## config.mk

```make
export PLATFORM = ihp-sg13g2
export DESIGN_NAME = psd_multi
export DESIGN_NICKNAME = d
export VERILOG_FILES = /design/src/rtl/psd_multi.sv
export SDC_FILE = /design/constraint.sdc
export NUM_CORES = 1
export LEC_CHECK = 0
export BUFFER_PORTS_ARGS = -buffer_cell sg13g2_buf_4
export CAP_MARGIN = 20
export CORE_ASPECT_RATIO = 1.4
export CORE_MARGIN = 20
export CORE_UTILIZATION = 44
export DETAILED_ROUTE_END_ITERATION = 16
export PLACE_DENSITY = 0.6
export SLEW_MARGIN = 20
export SYNTH_ARGS = -nofsm -noshare
export SYNTH_HDL_FRONTEND = slang
export SYNTH_SLANG_ARGS = --single-unit
```

## constraint.sdc

```tcl
create_clock -name clk -period 1.75 [get_ports clk]
set_clock_uncertainty 0.05 [all_clocks]
set_input_delay 0.0875 -clock clk [delete_from_list [all_inputs] [get_ports clk]]
set_output_delay 0.0875 -clock clk [all_outputs]
set_load 0.02 [all_outputs]
```

## src/rtl/psd_multi.sv

```systemverilog
// psd_multi: multi-pattern serial sequence detector.
// Ports: clk/resetn (sync, active-low); cfg_* write a pattern slot and
//   cfg_err flags a rejected write; din_valid/din carry the bit stream;
//   overlap selects match mode; cnt_clr clears hit_cnt; hit/hit_any/
//   hit_idx/hit_cnt report matches one cycle after the final bit.
module psd_multi #(
   parameter int MAX_LEN = 8,
   parameter int NUM_PAT = 4,
   parameter int CNT_W   = 8,
   localparam int LW = $clog2(MAX_LEN + 1),
   localparam int IW = (NUM_PAT > 1) ? $clog2(NUM_PAT) : 1
) (
   input  logic               clk,
   input  logic               resetn,
   input  logic               cfg_we,
   input  logic [IW-1:0]      cfg_idx,
   input  logic [LW-1:0]      cfg_len,
   input  logic [MAX_LEN-1:0] cfg_pattern,
   input  logic               cfg_en,
   output logic               cfg_err,
   input  logic               din_valid,
   input  logic               din,
   input  logic               overlap,
   input  logic               cnt_clr,
   output logic [NUM_PAT-1:0] hit,
   output logic               hit_any,
   output logic [IW-1:0]      hit_idx,
   output logic [CNT_W-1:0]   hit_cnt
);

   localparam logic [LW-1:0]    LEN_MAX = LW'(MAX_LEN);
   localparam logic [IW:0]      PAT_NUM = (IW+1)'(NUM_PAT);
   localparam logic [CNT_W-1:0] CNT_MAX = '1;

   logic               en_q   [NUM_PAT];
   logic               en_d   [NUM_PAT];
   logic [LW-1:0]      len_q  [NUM_PAT];
   logic [LW-1:0]      len_d  [NUM_PAT];
   logic [MAX_LEN-1:0] pat_q  [NUM_PAT];
   logic [MAX_LEN-1:0] pat_d  [NUM_PAT];
   logic [LW-1:0]      fill_q [NUM_PAT];
   logic [LW-1:0]      fill_d [NUM_PAT];

   logic [MAX_LEN-1:0] hist_q, hist_d, hist_new;
   logic [NUM_PAT-1:0] hit_q, hit_d;
   logic               any_q, any_d;
   logic [IW-1:0]      idx_q, idx_d;
   logic [CNT_W-1:0]   cnt_q, cnt_d;
   logic               err_q, err_d;
   logic               cfg_ok;

   // Fill counts beats since the slot was (re)armed; a match needs at
   // least len beats in that window, compared one bit wider so that
   // fill+1 cannot wrap.
   function automatic logic slot_match(
      input logic               en,
      input logic [LW-1:0]      fill,
      input logic [LW-1:0]      len,
      input logic [MAX_LEN-1:0] pat,
      input logic [MAX_LEN-1:0] hist
   );
      logic [LW:0]        fill_p1;
      logic [MAX_LEN-1:0] mask;
      fill_p1 = {1'b0, fill} + (LW+1)'(1);
      mask    = ~({MAX_LEN{1'b1}} << len);
      return en && (fill_p1 >= {1'b0, len}) &&
             (((hist ^ pat) & mask) == '0);
   endfunction

   function automatic logic [LW-1:0] sat_inc(input logic [LW-1:0] f);
      return (f == LEN_MAX) ? f : f + LW'(1);
   endfunction

   assign cfg_ok = cfg_we && (cfg_len != '0) && (cfg_len <= LEN_MAX) &&
                   ({1'b0, cfg_idx} < PAT_NUM);

   assign hist_new = {hist_q[MAX_LEN-2:0], din};

   always_comb begin
      hist_d = din_valid ? hist_new : hist_q;
      err_d  = cfg_we && !cfg_ok;
      hit_d  = '0;
      for (int i = 0; i < NUM_PAT; i++) begin
         en_d[i]   = en_q[i];
         len_d[i]  = len_q[i];
         pat_d[i]  = pat_q[i];
         fill_d[i] = fill_q[i];
         // A write takes the slot out of this cycle's beat entirely.
         if (cfg_ok && (cfg_idx == IW'(i))) begin
            en_d[i]   = cfg_en;
            len_d[i]  = cfg_len;
            pat_d[i]  = cfg_pattern;
            fill_d[i] = '0;
         end else if (din_valid) begin
            fill_d[i] = sat_inc(fill_q[i]);
            if (slot_match(en_q[i], fill_q[i], len_q[i],
                           pat_q[i], hist_new)) begin
               hit_d[i] = 1'b1;
               if (!overlap)
                  fill_d[i] = '0;
            end
         end
      end
   end

   always_comb begin
      any_d = |hit_d;
      idx_d = '0;
      for (int i = NUM_PAT - 1; i >= 0; i--)
         if (hit_d[i])
            idx_d = IW'(i);
   end

   always_comb begin
      cnt_d = cnt_q;
      if (cnt_clr)
         cnt_d = '0;
      else if (any_d && (cnt_q != CNT_MAX))
         cnt_d = cnt_q + CNT_W'(1);
   end

   always_ff @(posedge clk) begin
      if (!resetn) begin
         for (int i = 0; i < NUM_PAT; i++) begin
            en_q[i]   <= 1'b0;
            len_q[i]  <= '0;
            pat_q[i]  <= '0;
            fill_q[i] <= '0;
         end
         hist_q <= '0;
         hit_q  <= '0;
         any_q  <= 1'b0;
         idx_q  <= '0;
         cnt_q  <= '0;
         err_q  <= 1'b0;
      end else begin
         for (int i = 0; i < NUM_PAT; i++) begin
            en_q[i]   <= en_d[i];
            len_q[i]  <= len_d[i];
            pat_q[i]  <= pat_d[i];
            fill_q[i] <= fill_d[i];
         end
         hist_q <= hist_d;
         hit_q  <= hit_d;
         any_q  <= any_d;
         idx_q  <= idx_d;
         cnt_q  <= cnt_d;
         err_q  <= err_d;
      end
   end

   assign hit     = hit_q;
   assign hit_any = any_q;
   assign hit_idx = idx_q;
   assign hit_cnt = cnt_q;
   assign cfg_err = err_q;

endmodule

```

==> results of run 1 <==
## per-layer routing
metal   track usage (%)  wire [um]  up-vias  part of all wire, %
Metal1                -          -     2449                    -
Metal5                0          0        -                    0
Metal2             20.2      10400     2109                   54
Metal3             10.5       7710      174                   40
Metal4            0.334       1350        0                  6.9
## final cells by class
| class | instances | share of cell area (%) |
|---|---|---|
| clock inverter | 5 | 0.224 |
| inverter | 22 | 1.06 |
| clock buffer | 17 | 6.17 |
| multi-input combinational | 462 | 39.1 |
| sequential | 91 | 36.8 |
| timing repair buffer | 123 | 11.2 |
| tie | 91 | 5.43 |
## state kept, by name (all words and copies together) (netlist names)
name	flops
en_q	4
fill_q	16
len_q	16
hist_q	7
cfg_err	1
pat_q	32
hit_cnt	8
hit_any	1
hit_idx	2
hit	4
## through the flow
step	setup TNS, ns	setup WS (ns)	hold WS, ns	power, uW
floorplan	0	0.202	0.128	3150
finish	0	0.0381	0.0630	5290
global placement	0	0.0987	0.216	3230
detailed placement	0	0.0543	0.217	3240
CTS	0	0.0420	0.0413	5320
global route	-0.156	-0.0387	0.0609	5460
## repair_timing
action,4_1_cts,5_1_grt
hold buffers,17,0
setup buffers,0,16
resized for setup,0,18
setup endpoints to repair,0,8
hold endpoints to repair,32,0
## kinds of logic after synthesis
family | count (synthesis)
XOR/XNOR | 44
other | 1
AND/OR/NAND/NOR | 276
AO/OA/AOI/OAI | 111
buffers and inverters | 72
multiplexers | 31
flip-flops | 91
## worst min-delay path by stage
stage	from	cells past startpoint	slack (ns)	to
global route	din_valid	4	0.06	hit_idx[1]
finish	cfg_idx[0]	5	0.06	en_q[1]
CTS	cfg_idx[0]	5	0.04	en_q[1]
global placement	cfg_we	2	0.22	cfg_err
detailed placement	cfg_we	2	0.22	cfg_err
floorplan	cfg_we	1	0.13	cfg_err
## placed cells by master, fill, tap and decap left out, types with 20 or more instances in the layout
| master | Yosys | routed |
|---|---|---|
| sg13g2_nand2_1 | 97 | 97 |
| sg13g2_tiehi | 1 | 91 |
| sg13g2_dfrbpq_1 | 91 | 84 |
| sg13g2_buf_1 | 25 | 60 |
| sg13g2_a21oi_1 | 55 | 55 |
| sg13g2_and2_1 | 44 | 44 |
| sg13g2_buf_4 | 4 | 37 |
| sg13g2_o21ai_1 | 33 | 33 |
| sg13g2_mux2_1 | 31 | 31 |
| sg13g2_nor2_1 | 29 | 29 |
| sg13g2_inv_1 | 20 | 24 |
| sg13g2_xor2_1 | 24 | 24 |
| sg13g2_xnor2_1 | 20 | 20 |
## power breakdown
part,total [uW],switching [uW],internal [uW]
Sequential,2910,34.9,2880
Combinational,344,186,157
Clock,2030,652,1380
Total,5290,873,4410
## worst max-delay path, cell delays in order
cell and delay, ns:
sg13g2_dlygate4sd3_1 0.36, sg13g2_buf_4 0.10, sg13g2_xor2_1 0.13, sg13g2_o21ai_1 0.11, sg13g2_a22oi_1 0.10, sg13g2_or3_2 0.21
sg13g2_or4_2 0.26, sg13g2_and4_2 0.16, sg13g2_buf_2 0.10, sg13g2_or3_1 0.14, sg13g2_a21oi_1 0.07
==> tab_implementation.tex, run 1 <==
\begin{tabular}{lr}
\hline
Metric & Value \\
\hline
\multicolumn{2}{l}{\textbf{Outcome}} \\
\quad Result of the run & complete, but fails checks \\
\quad Violated checks & max-fanout violations \\
\multicolumn{2}{l}{\textbf{Cells and area}} \\
\quad Layout cell share with drive strength beyond 1 & 11.1\% \\
\quad Number of filler instances in the final layout & 1,222 \\
\quad Number of non-filler instances in the completed layout & 811 \\
\quad Final core area utilization & 55.4\% \\
\quad Area occupied by registers & 4470 um2 \\
\quad Diodes inserted & 0 \\
\quad Footprint of the multi-input gates & 4760 um2 \\
\quad Area Overhead vs Synth & 22.9\% \\
\quad Post-route cell area & 12,200 um2 \\
\quad Final nets & 830 \\
\multicolumn{2}{l}{\textbf{Placement}} \\
\quad \# placed instances & 756 \\
\quad GP Congestion & 0.536 \\
\quad Detail Placement HPWL & 15,400 um \\
\quad Number of input and output port buffers inserted & 37 \\
\quad Total placed instance area & 10,900 um2 \\
\multicolumn{2}{l}{\textbf{Synth}} \\
\quad Post-synthesis sequential element count & 91 \\
\quad Area share of the largest cell type after synthesis & 45.1\% \\
\quad Fraction of synthesized area in multiplexers & 5.69\% \\
\quad Share of synthesized area occupied by flip-flops and latches & 45.1\% \\
\quad Ranking of synthesized cells by area & sg13g2\_dfrbpq\_1 (45\%), sg13g2\_nand2\_1 (7.1\%), sg13g2\_mux2\_1 (5.7\%), sg13g2\_a21oi\_1 (5.0\%), sg13g2\_and2\_1 (4.0\%) \\
\quad Number of warnings printed during yosys synthesis & 1 \\
\quad Synthesized-area fraction occupied by xor and xnor cells & 6.46\% \\
\quad Post-synthesis instance total & 626 \\
\quad Fraction of the mapped netlist area in compound gates & 11.0\% \\
\quad Cell with the most instances after synthesis & sg13g2\_nand2\_1 \\
\quad Main combinational cell family by area after synthesis & simple AND/OR/NAND/NOR gates \\
\quad Synth area leader & sg13g2\_dfrbpq\_1 \\
\quad Count of different cell masters after synthesis & 43 \\
\quad Top cells by count, synth & sg13g2\_nand2\_1 (97), sg13g2\_dfrbpq\_1 (91), sg13g2\_a21oi\_1 (55) \\
\quad Post-synth top flop & sg13g2\_dfrbpq\_1 \\
\quad Summed instance area of the synthesized netlist & 9890 um2 \\
\quad Post-synthesis average cell area & 15.8 um2 \\
\quad Area share of and/or/nand/nor cells after synthesis & 24.6\% \\
\multicolumn{2}{l}{\textbf{GRT}} \\
\quad Overall fraction of global-route tracks in use & 7.45\% \\
\quad Overall overflow remaining after global route & 0 \\
\quad Vias in the first global route & 4,613 \\
\quad Maximum number of pins on one net before global-route repair & 17 \\
\quad Antenna violations before repair & 0 \\
\quad Global-route wire length before repair & 30,600 um \\
\multicolumn{2}{l}{\textbf{Floorplanning}} \\
\quad Starting density of the core & 45.0\% \\
\quad Tapcells inserted & 0 \\
\quad Die Height & 217 um \\
\quad I/O pin count & 38 \\
\quad Width of the die & 167 um \\
\quad Num rows & 46 \\
\quad Die ar. & 36,200 um2 \\
\quad Standard cell core area & 22,000 um2 \\
\multicolumn{2}{l}{\textbf{Route}} \\
\quad Detail-routed net length per standard cell & 24.0 um \\
\quad Total via count in the routed design & 4,732 \\
\quad Drt drc & 0 \\
\quad Iteration count of the initial detailed-routing pass & 4 \\
\quad Count of antenna-violating nets left after detailed routing & 0 \\
\quad Ratio of routed vias to standard cells & 5.83 \\
\quad Total wirelength of the detailed-routed design & 19,500 um \\
\quad DRC marker count from the first detailed-route iteration & 281 \\
\multicolumn{2}{l}{\textbf{Clock tree}} \\
\quad TritonCTS clock tree & done \\
\quad TritonCTS Sinks & 91 \\
\quad Root Driver & sg13g2\_buf\_8 \\
\quad Number of buffers created by CTS & 17 \\
\quad H-tree levels & 4 \\
\quad Worst-case clock buffer depth & 2 \\
\quad Clk Latency, worst-skew pair & 0.30 ns \\
\quad CTS clk-pin slew, worst paths & 0.03 ns \\
\multicolumn{2}{l}{\textbf{STA}} \\
\quad Final Hold Violating Endpoints & 0 \\
\quad Tmin final & 1.71 ns \\
\quad Fraction of the cycle the final worst path needs & 97.8\% \\
\quad Slew at the pin with the worst max-slew slack & 0.341 ns \\
\quad Final setup violation count & 0 \\
\quad RSZ-0062 raised after global routing & yes \\
\quad Final-report max-slew violation count & 0 \\
\quad Max-fanout violation count & 1 \\
\quad Worst relative slew slack & 86.4\% \\
\quad Achievable frequency & 584 MHz \\
\multicolumn{2}{l}{\textbf{Critical path}} \\
\quad R2R setup slack & 0.06 ns \\
\quad CP startpoint kind & input port \\
\quad Type of the setup path with the least slack & in -> reg \\
\quad Worst setup path start & din \\
\quad Register-to-Register Path Depth & 10 \\
\quad Data arrival, critical path & 1.83 ns \\
\quad CP Max Fanout & 8 \\
\quad R2R Path Start & hist\_q[2] \\
\quad Category of the worst setup path capture point & flip-flop \\
\quad Capturing instance or port of the critical path & hit\_cnt[4] \\
\quad Required time at the endpoint of the critical path & 1.87 ns \\
\quad Endpoint of the worst-slack reg-to-reg timing path & hit\_cnt[4] \\
\multicolumn{2}{l}{\textbf{Power and ir drop}} \\
\quad Power density over the cells & 435 nW/um2 \\
\quad Standby leakage power & 0.681 uW \\
\quad VDD IR max & 9.09 mV \\
\multicolumn{2}{l}{\textbf{Run}} \\
\quad Max-Cap Viols & 0 \\
\multicolumn{2}{l}{\textbf{Hold path}} \\
\quad Tightest Hold Check Type & in -> reg \\
\hline
\end{tabular}
No activity file was read; power rests on OpenSTA's default activity.
==> inputs of run 2 (changes only) <==
--- a/config.mk
+++ b/config.mk
@@ -5,13 +5,14 @@
 export SDC_FILE = /design/constraint.sdc
 export NUM_CORES = 1
 export LEC_CHECK = 0
+export ABC_AREA = 1
 export BUFFER_PORTS_ARGS = -buffer_cell sg13g2_buf_4
 export CAP_MARGIN = 20
 export CORE_ASPECT_RATIO = 1.4
 export CORE_MARGIN = 20
 export CORE_UTILIZATION = 44
 export DETAILED_ROUTE_END_ITERATION = 16
-export PLACE_DENSITY = 0.6
+export MAX_ROUTING_LAYER = Metal4
 export SLEW_MARGIN = 20
 export SYNTH_ARGS = -nofsm -noshare
 export SYNTH_HDL_FRONTEND = slang
==> run 2 against run 1 <==
Effect of this change:
- synthesized area decreased by 4.3%
- fmax grew 8.5%
- the flow still finishes with violations (max-fanout violations)
- highest routed layer unchanged
- via count fell by 3.8%
- sequential power increased by 2%
- synthesized cell count is 6.1% higher
- clock power is essentially flat
==> tab_implementation.tex, run 2 <==
\begin{tabular}{lr}
\hline
Metric & Value \\
\hline
\multicolumn{2}{l}{\textbf{Cells and area}} \\
\quad Footprint of the multi-input gates & 4100 um2 \\
\quad Biggest registers after layout & pat\_q (32), fill\_q (16), len\_q (16) \\
\quad Most frequent standard cell in the layout excluding fill and tap cells & sg13g2\_nand2\_1 \\
\quad Number of non-filler instances in the completed layout & 833 \\
\quad Max FFs per register & 32 \\
\quad Area occupied by registers & 4460 um2 \\
\quad Diodes inserted & 0 \\
\quad Area Overhead vs Synth & 22.2\% \\
\quad Top register by number of flip-flops & pat\_q \\
\quad Number of filler instances in the final layout & 1,178 \\
\quad Layout cell share with drive strength beyond 1 & 9.72\% \\
\quad Top library cells by usage in the layout, fill and taps aside & sg13g2\_nand2\_1 (97), sg13g2\_inv\_1 (94), sg13g2\_tiehi (91) \\
\quad Final nets & 852 \\
\multicolumn{2}{l}{\textbf{Power and ir drop}} \\
\quad Clock network fraction of design power & 37.3\% \\
\quad Proportion of total power due to net switching & 17.4\% \\
\quad Standby leakage power & 0.652 uW \\
\quad Power spent charging and discharging nets & 944 uW \\
\quad VDD IR max & 32.2 mV \\
\quad Combinational share of power & 7.7\% \\
\quad Internal power & 4470 uW \\
\quad Power density over the cells & 469 nW/um2 \\
\quad Share of power burned in registers & 55.0\% \\
\multicolumn{2}{l}{\textbf{Clock tree}} \\
\quad H-tree levels & 4 \\
\quad Clk Latency, worst-skew pair & 0.30 ns \\
\quad TritonCTS clock tree & done \\
\quad TritonCTS Sinks & 91 \\
\quad CTS clk-pin slew, worst paths & 0.03 ns \\
\quad Root Driver & sg13g2\_buf\_8 \\
\quad Number of buffers created by CTS & 17 \\
\quad Worst-case clock buffer depth & 2 \\
\multicolumn{2}{l}{\textbf{Floorplanning}} \\
\quad Num rows & 45 \\
\quad Tapcells inserted & 0 \\
\quad Die Height & 213 um \\
\quad I/O pin count & 38 \\
\quad Starting density of the core & 45.1\% \\
\quad Die ar. & 35,000 um2 \\
\quad Standard cell core area & 21,000 um2 \\
\quad Width of the die & 164 um \\
\multicolumn{2}{l}{\textbf{Placement}} \\
\quad Number of input and output port buffers inserted & 37 \\
\quad GP Congestion & 0.588 \\
\quad Placement-stage worst setup slack & 0.156 ns \\
\quad Detail Placement HPWL & 14,000 um \\
\quad \# placed instances & 794 \\
\multicolumn{2}{l}{\textbf{Outcome}} \\
\quad Violated checks & max-fanout violations \\
\quad Result of the run & complete, but fails checks \\
\multicolumn{2}{l}{\textbf{Critical path}} \\
\quad Category of the worst setup path capture point & flip-flop \\
\quad CP Max Fanout & 7 \\
\quad Largest stage delay on the critical path & 0.29 ns \\
\quad R2R Path Start & hist\_q[1] \\
\quad Worst setup path start & hist\_q[1] \\
\quad Slowest stage cell on the critical path & sg13g2\_dfrbpq\_1 \\
\quad Required time at the endpoint of the critical path & 1.88 ns \\
\quad CP startpoint kind & flip-flop \\
\quad Cell Chain, Critical Path & xnor2\_1, and2\_1, nand2\_1, nand2\_1, nand3\_1, nor3\_2, nor2\_2, nand2\_2, buf\_1, nand3\_1, nand2\_1, nor2\_1 \\
\quad Cell seen most often among critical-path stages & sg13g2\_nand2\_1 \\
\quad Type of the setup path with the least slack & reg -> reg \\
\quad Data arrival, critical path & 1.71 ns \\
\multicolumn{2}{l}{\textbf{Synth}} \\
\quad Synthesized-area fraction occupied by xor and xnor cells & 6.14\% \\
\quad Fraction of synthesized area in multiplexers & 0\% \\
\quad Share of synthesized area occupied by flip-flops and latches & 47.1\% \\
\quad Count of different cell masters after synthesis & 30 \\
\quad Number of warnings printed during yosys synthesis & 1 \\
\quad Post-synthesis sequential element count & 91 \\
\quad Post-synthesis average cell area & 14.2 um2 \\
\quad Top cells by count, synth & sg13g2\_nand2\_1 (97), sg13g2\_dfrbpq\_1 (91), sg13g2\_inv\_1 (89) \\
\quad Area share of and/or/nand/nor cells after synthesis & 21.9\% \\
\quad Synth area leader & sg13g2\_dfrbpq\_1 \\
\quad Cell with the most instances after synthesis & sg13g2\_nand2\_1 \\
\quad Ranking of synthesized cells by area & sg13g2\_dfrbpq\_1 (47\%), sg13g2\_a21oi\_1 (8.1\%), sg13g2\_nand2\_1 (7.4\%), sg13g2\_o21ai\_1 (7.0\%), sg13g2\_nor2\_1 (5.4\%) \\
\quad Summed instance area of the synthesized netlist & 9460 um2 \\
\quad Area share of the largest cell type after synthesis & 47.1\% \\
\quad Post-synth top flop & sg13g2\_dfrbpq\_1 \\
\quad Post-synthesis instance total & 664 \\
\quad Main combinational cell family by area after synthesis & simple AND/OR/NAND/NOR gates \\
\quad Fraction of the mapped netlist area in compound gates & 15.3\% \\
\multicolumn{2}{l}{\textbf{STA}} \\
\quad Final-report max-slew violation count & 0 \\
\quad Worst slack on hold paths & 0.0349 ns \\
\quad Achievable frequency & 634 MHz \\
\quad Tmin final & 1.58 ns \\
\quad Final Hold Violating Endpoints & 0 \\
\quad Fraction of the cycle the final worst path needs & 90.1\% \\
\quad Final setup violation count & 0 \\
\quad RSZ-0062 raised after global routing & no \\
\quad Total negative slack & 0 ns \\
\quad Worst relative slew slack & 90.6\% \\
\quad Worst setup slack after layout & 0.173 ns \\
\quad Max-fanout violation count & 1 \\
\quad Slew at the pin with the worst max-slew slack & 0.235 ns \\
\multicolumn{2}{l}{\textbf{Run}} \\
\quad Max-Cap Viols & 0 \\
\multicolumn{2}{l}{\textbf{Hold path}} \\
\quad Startpoint of the lowest-slack hold path & din\_valid \\
\quad Tightest Hold Check Type & in -> reg \\
\multicolumn{2}{l}{\textbf{Route}} \\
\quad Total wirelength of the detailed-routed design & 17,400 um \\
\quad Count of antenna-violating nets left after detailed routing & 0 \\
\quad Total via count in the routed design & 4,554 \\
\quad Detail-routed net length per standard cell & 20.9 um \\
\quad Ratio of routed vias to standard cells & 5.47 \\
\quad DRC marker count from the first detailed-route iteration & 206 \\
\quad Iteration count of the initial detailed-routing pass & 4 \\
\quad Drt drc & 0 \\
\multicolumn{2}{l}{\textbf{GRT}} \\
\quad Overall overflow remaining after global route & 0 \\
\quad Maximum number of pins on one net before global-route repair & 17 \\
\quad Antenna violations before repair & 0 \\
\quad Overall fraction of global-route tracks in use & 9.77\% \\
\quad Vias in the first global route & 4,568 \\
\quad Global-route wire length before repair & 28,100 um \\
\hline
\end{tabular}
## run 2: cell count changes in the layout (fill, tap and decap cells not counted), moves of 13 or more
| cell | change |
|---|---|
| sg13g2_a21oi_1 | +29 |
| sg13g2_nand4_1 | -13 |
| sg13g2_inv_1 | +70 |
| sg13g2_mux2_1 | -31 |
| sg13g2_and2_1 | -37 |
| sg13g2_xor2_1 | -18 |
| sg13g2_buf_1 | -23 |
| sg13g2_o21ai_1 | +40 |
| sg13g2_xnor2_1 | +14 |
| sg13g2_nor2_1 | +41 |
## run 2: power by group through the flow
| stage | sequential (uW) | clock (uW) | combinational (uW) |
|---|---|---|---|
| after floorplan | 2980 | 0 | 294 |
| after global placement | 3000 | 0 | 386 |
| after detailed placement | 3000 | 0 | 392 |
| after CTS | 2980 | 2060 | 417 |
| after global routing | 2980 | 2140 | 472 |
| final | 2980 | 2020 | 419 |
## run 2: final cells by class
cell class	count	share of cell area (%)
clock buffer	17	6.48
clock inverter	5	0.235
tie	91	5.71
sequential	91	38.6
timing repair buffer	90	9.23
inverter	90	4.29
multi-input combinational	449	35.4
## run 2: what timing repair did
action	CTS	global route
hold buffers	16	0
setup buffers	0	1
setup endpoints to repair	0	2
gates resized for setup	0	2
hold endpoints to repair	57	0
## run 2: metrics by stage
stage / utilization (%) / power [uW] / instance area, um2
finish: 55.1 / 5420 / 11600
global route: 55.1 / 5600 / 11600
CTS: 55.0 / 5450 / 11500
detailed placement: 50.1 / 3390 / 10500
global placement: 50.1 / 3390 / 10500
floorplan: - / 3280 / 10100
## run 2: worst paths after layout
check / slack [ns] / endpoint / cells past startpoint
max: 0.17 / hit_cnt[5] / 12
min: 0.03 / hit[3] / 4
max reg2reg: 0.17 / hit_cnt[5] / 12
min reg2reg: 0.24 / en_q[0] / 2
## run 2: routing by layer
layer   vias up  share of wire (%)  wire [um]  GRT usage (%)
Metal5        -                  0          0              -
Metal4        0                4.2        727          0.129
Metal3       86                 41       7170           10.5
Metal2     2040                 55       9540           18.5
Metal1     2428                  -          -              -
## run 2: cells by family (layout without fill, tap and decap cells)
logic type	after synthesis	count (layout)
AOI/OAI and AO/OA	159	159
other	1	91
buffers and inverters	123	202
xor gates and xnor gates	40	40
and+or+nand+nor	250	250
DFF	91	91
## run 2: critical path: cells and delay by family, from the launching register on
family,cells,cell delay (ns)
AND/OR/NAND/NOR,10,0.86
flip-flops,1,0.29
XOR/XNOR,1,0.14
buffers and inverters,1,0.13
==> inputs of run 3 (changes only) <==
--- a/config.mk
+++ b/config.mk
@@ -6,7 +6,7 @@
 export NUM_CORES = 1
 export LEC_CHECK = 0
 export ABC_AREA = 1
-export BUFFER_PORTS_ARGS = -buffer_cell sg13g2_buf_4
+export BUFFER_PORTS_ARGS = -buffer_cell sg13g2_buf_2
 export CAP_MARGIN = 20
 export CORE_ASPECT_RATIO = 1.4
 export CORE_MARGIN = 20
==> run 3 against run 2 <==
Effect of this change:
- the run still ends with max-fanout violations unresolved
- count of clock-buffer cells in the layout stayed put
- sequential power hardly changed
- cell count is 0.60% higher
- combinational power is 2% lower
- hold slack worse by 0.0056 ns
- fmax is 5.4% lower
- sequential share of layout area is 0.51 points higher
- global-route usage hardly changed
- first-iteration DRC count is 12% lower
- total power is 0.20% lower
- register-to-register slack hardly changed
- critical path depth is 1 lower
- critical path type is now in -> reg
- largest power group unchanged
==> tab_implementation.tex, run 3 (synthesized netlist as in run 2, its figures left out) <==
\begin{tabular}{lr}
\hline
Metric & Value \\
\hline
\multicolumn{2}{l}{\textbf{Clock tree}} \\
\quad Number of buffers created by CTS & 17 \\
\quad Root Driver & sg13g2\_buf\_8 \\
\quad H-tree levels & 4 \\
\quad TritonCTS clock tree & done \\
\quad CTS clk-pin slew, worst paths & 0.03 ns \\
\quad Clk Latency, worst-skew pair & 0.30 ns \\
\quad TritonCTS Sinks & 91 \\
\quad Worst-case clock buffer depth & 2 \\
\multicolumn{2}{l}{\textbf{STA}} \\
\quad Final-report max-slew violation count & 0 \\
\quad Max-fanout violation count & 1 \\
\quad Total negative slack & 0 ns \\
\quad Tmin final & 1.67 ns \\
\quad Fraction of the cycle the final worst path needs & 95.3\% \\
\quad Final Hold Violating Endpoints & 0 \\
\quad RSZ-0062 raised after global routing & no \\
\quad Slew at the pin with the worst max-slew slack & 0.256 ns \\
\quad Achievable frequency & 599 MHz \\
\quad Final setup violation count & 0 \\
\quad Worst relative slew slack & 89.8\% \\
\multicolumn{2}{l}{\textbf{Power and ir drop}} \\
\quad Standby leakage power & 0.657 uW \\
\quad Power density over the cells & 474 nW/um2 \\
\quad VDD IR max & 9.19 mV \\
\multicolumn{2}{l}{\textbf{Hold path}} \\
\quad Tightest Hold Check Type & in -> reg \\
\multicolumn{2}{l}{\textbf{Floorplanning}} \\
\quad Num rows & 45 \\
\quad Die ar. & 35,000 um2 \\
\quad I/O pin count & 38 \\
\quad Width of the die & 164 um \\
\quad Die Height & 213 um \\
\quad Tapcells inserted & 0 \\
\quad Starting density of the core & 45.1\% \\
\quad Standard cell core area & 21,000 um2 \\
\multicolumn{2}{l}{\textbf{Critical path}} \\
\quad CP Max Fanout & 7 \\
\quad Category of the worst setup path capture point & flip-flop \\
\quad CP startpoint kind & input port \\
\quad Type of the setup path with the least slack & in -> reg \\
\quad R2R setup slack & 0.18 ns \\
\quad Data arrival, critical path & 1.79 ns \\
\quad Required time at the endpoint of the critical path & 1.87 ns \\
\multicolumn{2}{l}{\textbf{Cells and area}} \\
\quad Area Overhead vs Synth & 20.7\% \\
\quad Top register by number of flip-flops & pat\_q \\
\quad Max FFs per register & 32 \\
\quad Top library cells by usage in the layout, fill and taps aside & sg13g2\_nand2\_1 (97), sg13g2\_inv\_1 (94), sg13g2\_tiehi (91) \\
\quad Post-route cell area & 11,400 um2 \\
\quad Diodes inserted & 0 \\
\quad Area occupied by registers & 4460 um2 \\
\quad Biggest registers after layout & pat\_q (32), fill\_q (16), len\_q (16) \\
\quad Number of non-filler instances in the completed layout & 838 \\
\quad Footprint of the multi-input gates & 4100 um2 \\
\quad Number of filler instances in the final layout & 1,200 \\
\quad Most frequent standard cell in the layout excluding fill and tap cells & sg13g2\_nand2\_1 \\
\quad Final nets & 857 \\
\quad Layout cell share with drive strength beyond 1 & 9.79\% \\
\multicolumn{2}{l}{\textbf{Route}} \\
\quad Drt drc & 0 \\
\quad Total via count in the routed design & 4,575 \\
\quad Total wirelength of the detailed-routed design & 17,500 um \\
\quad Ratio of routed vias to standard cells & 5.46 \\
\quad Count of antenna-violating nets left after detailed routing & 0 \\
\quad DRC marker count from the first detailed-route iteration & 181 \\
\quad Detail-routed net length per standard cell & 20.9 um \\
\quad Iteration count of the initial detailed-routing pass & 4 \\
\multicolumn{2}{l}{\textbf{Placement}} \\
\quad Detail Placement HPWL & 14,100 um \\
\quad Total placed instance area & 10,300 um2 \\
\quad Number of input and output port buffers inserted & 37 \\
\quad GP Congestion & 0.589 \\
\quad \# placed instances & 792 \\
\multicolumn{2}{l}{\textbf{Run}} \\
\quad Max-Cap Viols & 0 \\
\multicolumn{2}{l}{\textbf{GRT}} \\
\quad Overall overflow remaining after global route & 0 \\
\quad Overall fraction of global-route tracks in use & 9.74\% \\
\quad Maximum number of pins on one net before global-route repair & 17 \\
\quad Vias in the first global route & 4,612 \\
\quad Global-route wire length before repair & 28,200 um \\
\quad Antenna violations before repair & 0 \\
\multicolumn{2}{l}{\textbf{Outcome}} \\
\quad Result of the run & complete, but fails checks \\
\quad Violated checks & max-fanout violations \\
\hline
\end{tabular}
[run 3: report_power, final]
part           switching [uW]  internal, uW  total, uW
clock                     643          1380       2020
sequential               51.8          2930       2980
combinational             248           161        410
total                     943          4460       5410
[run 3: critical path, stage by stage]
cell and delay [ns]:
sg13g2_dlygate4sd3_1 0.36, sg13g2_buf_2 0.12, sg13g2_nor3_2 0.13, sg13g2_nor2_1 0.07
sg13g2_nor2_2 0.11, sg13g2_nand3_1 0.11, sg13g2_buf_1 0.13, sg13g2_buf_1 0.15
sg13g2_o21ai_1 0.11, sg13g2_dlygate4sd3_1 0.39, sg13g2_a21oi_1 0.03
[run 3: final cells by class]
class                      instances  area share, %
inverter                          90           4.34
clock buffer                      17           6.57
multi-input combinational        449           35.9
sequential                        91           39.1
clock inverter                     5          0.238
timing repair buffer              95           8.06
tie                               91           5.79
[run 3: per-layer routing]
layer / up-vias / global-route usage [%] / part of all wire, % / routed length, um
Metal5: - / - / 0 / 0
Metal4: 0 / 0.103 / 5.3 / 934
Metal3: 100 / 10.1 / 40 / 7060
Metal2: 2029 / 18.9 / 54 / 9520
Metal1: 2446 / - / - / -
[run 3: path summary, 6_finish.rpt]
path / from / end / cells after the start
max: cfg_len[0] / len_q[2][2] / 11
min: cfg_en / en_q[2] / 3
max reg2reg: hist_q[1] / hit_cnt[5] / 12
min reg2reg: pat_q[0][5] / pat_q[0][5] / 2
[run 3: per-stage QoR]
stage	hold WS (ns)	power (uW)	worst slack [ns]	utilization, %
detailed placement	0.212	3380	0.118	49.1
finish	0.0294	5410	0.0818	54.4
floorplan	0.125	3280	0.441	-
CTS	0.0233	5430	0.113	54.2
global placement	0.210	3370	0.153	49.1
global route	0.0215	5590	0.00673	54.4
[run 3: timing repair]
item | in CTS | in global routing
hold endpoints to repair | 56 | 0
setup endpoints to repair | 0 | 4
setup buffers | 0 | 6
resized for setup | 0 | 3
hold buffers | 18 | 0
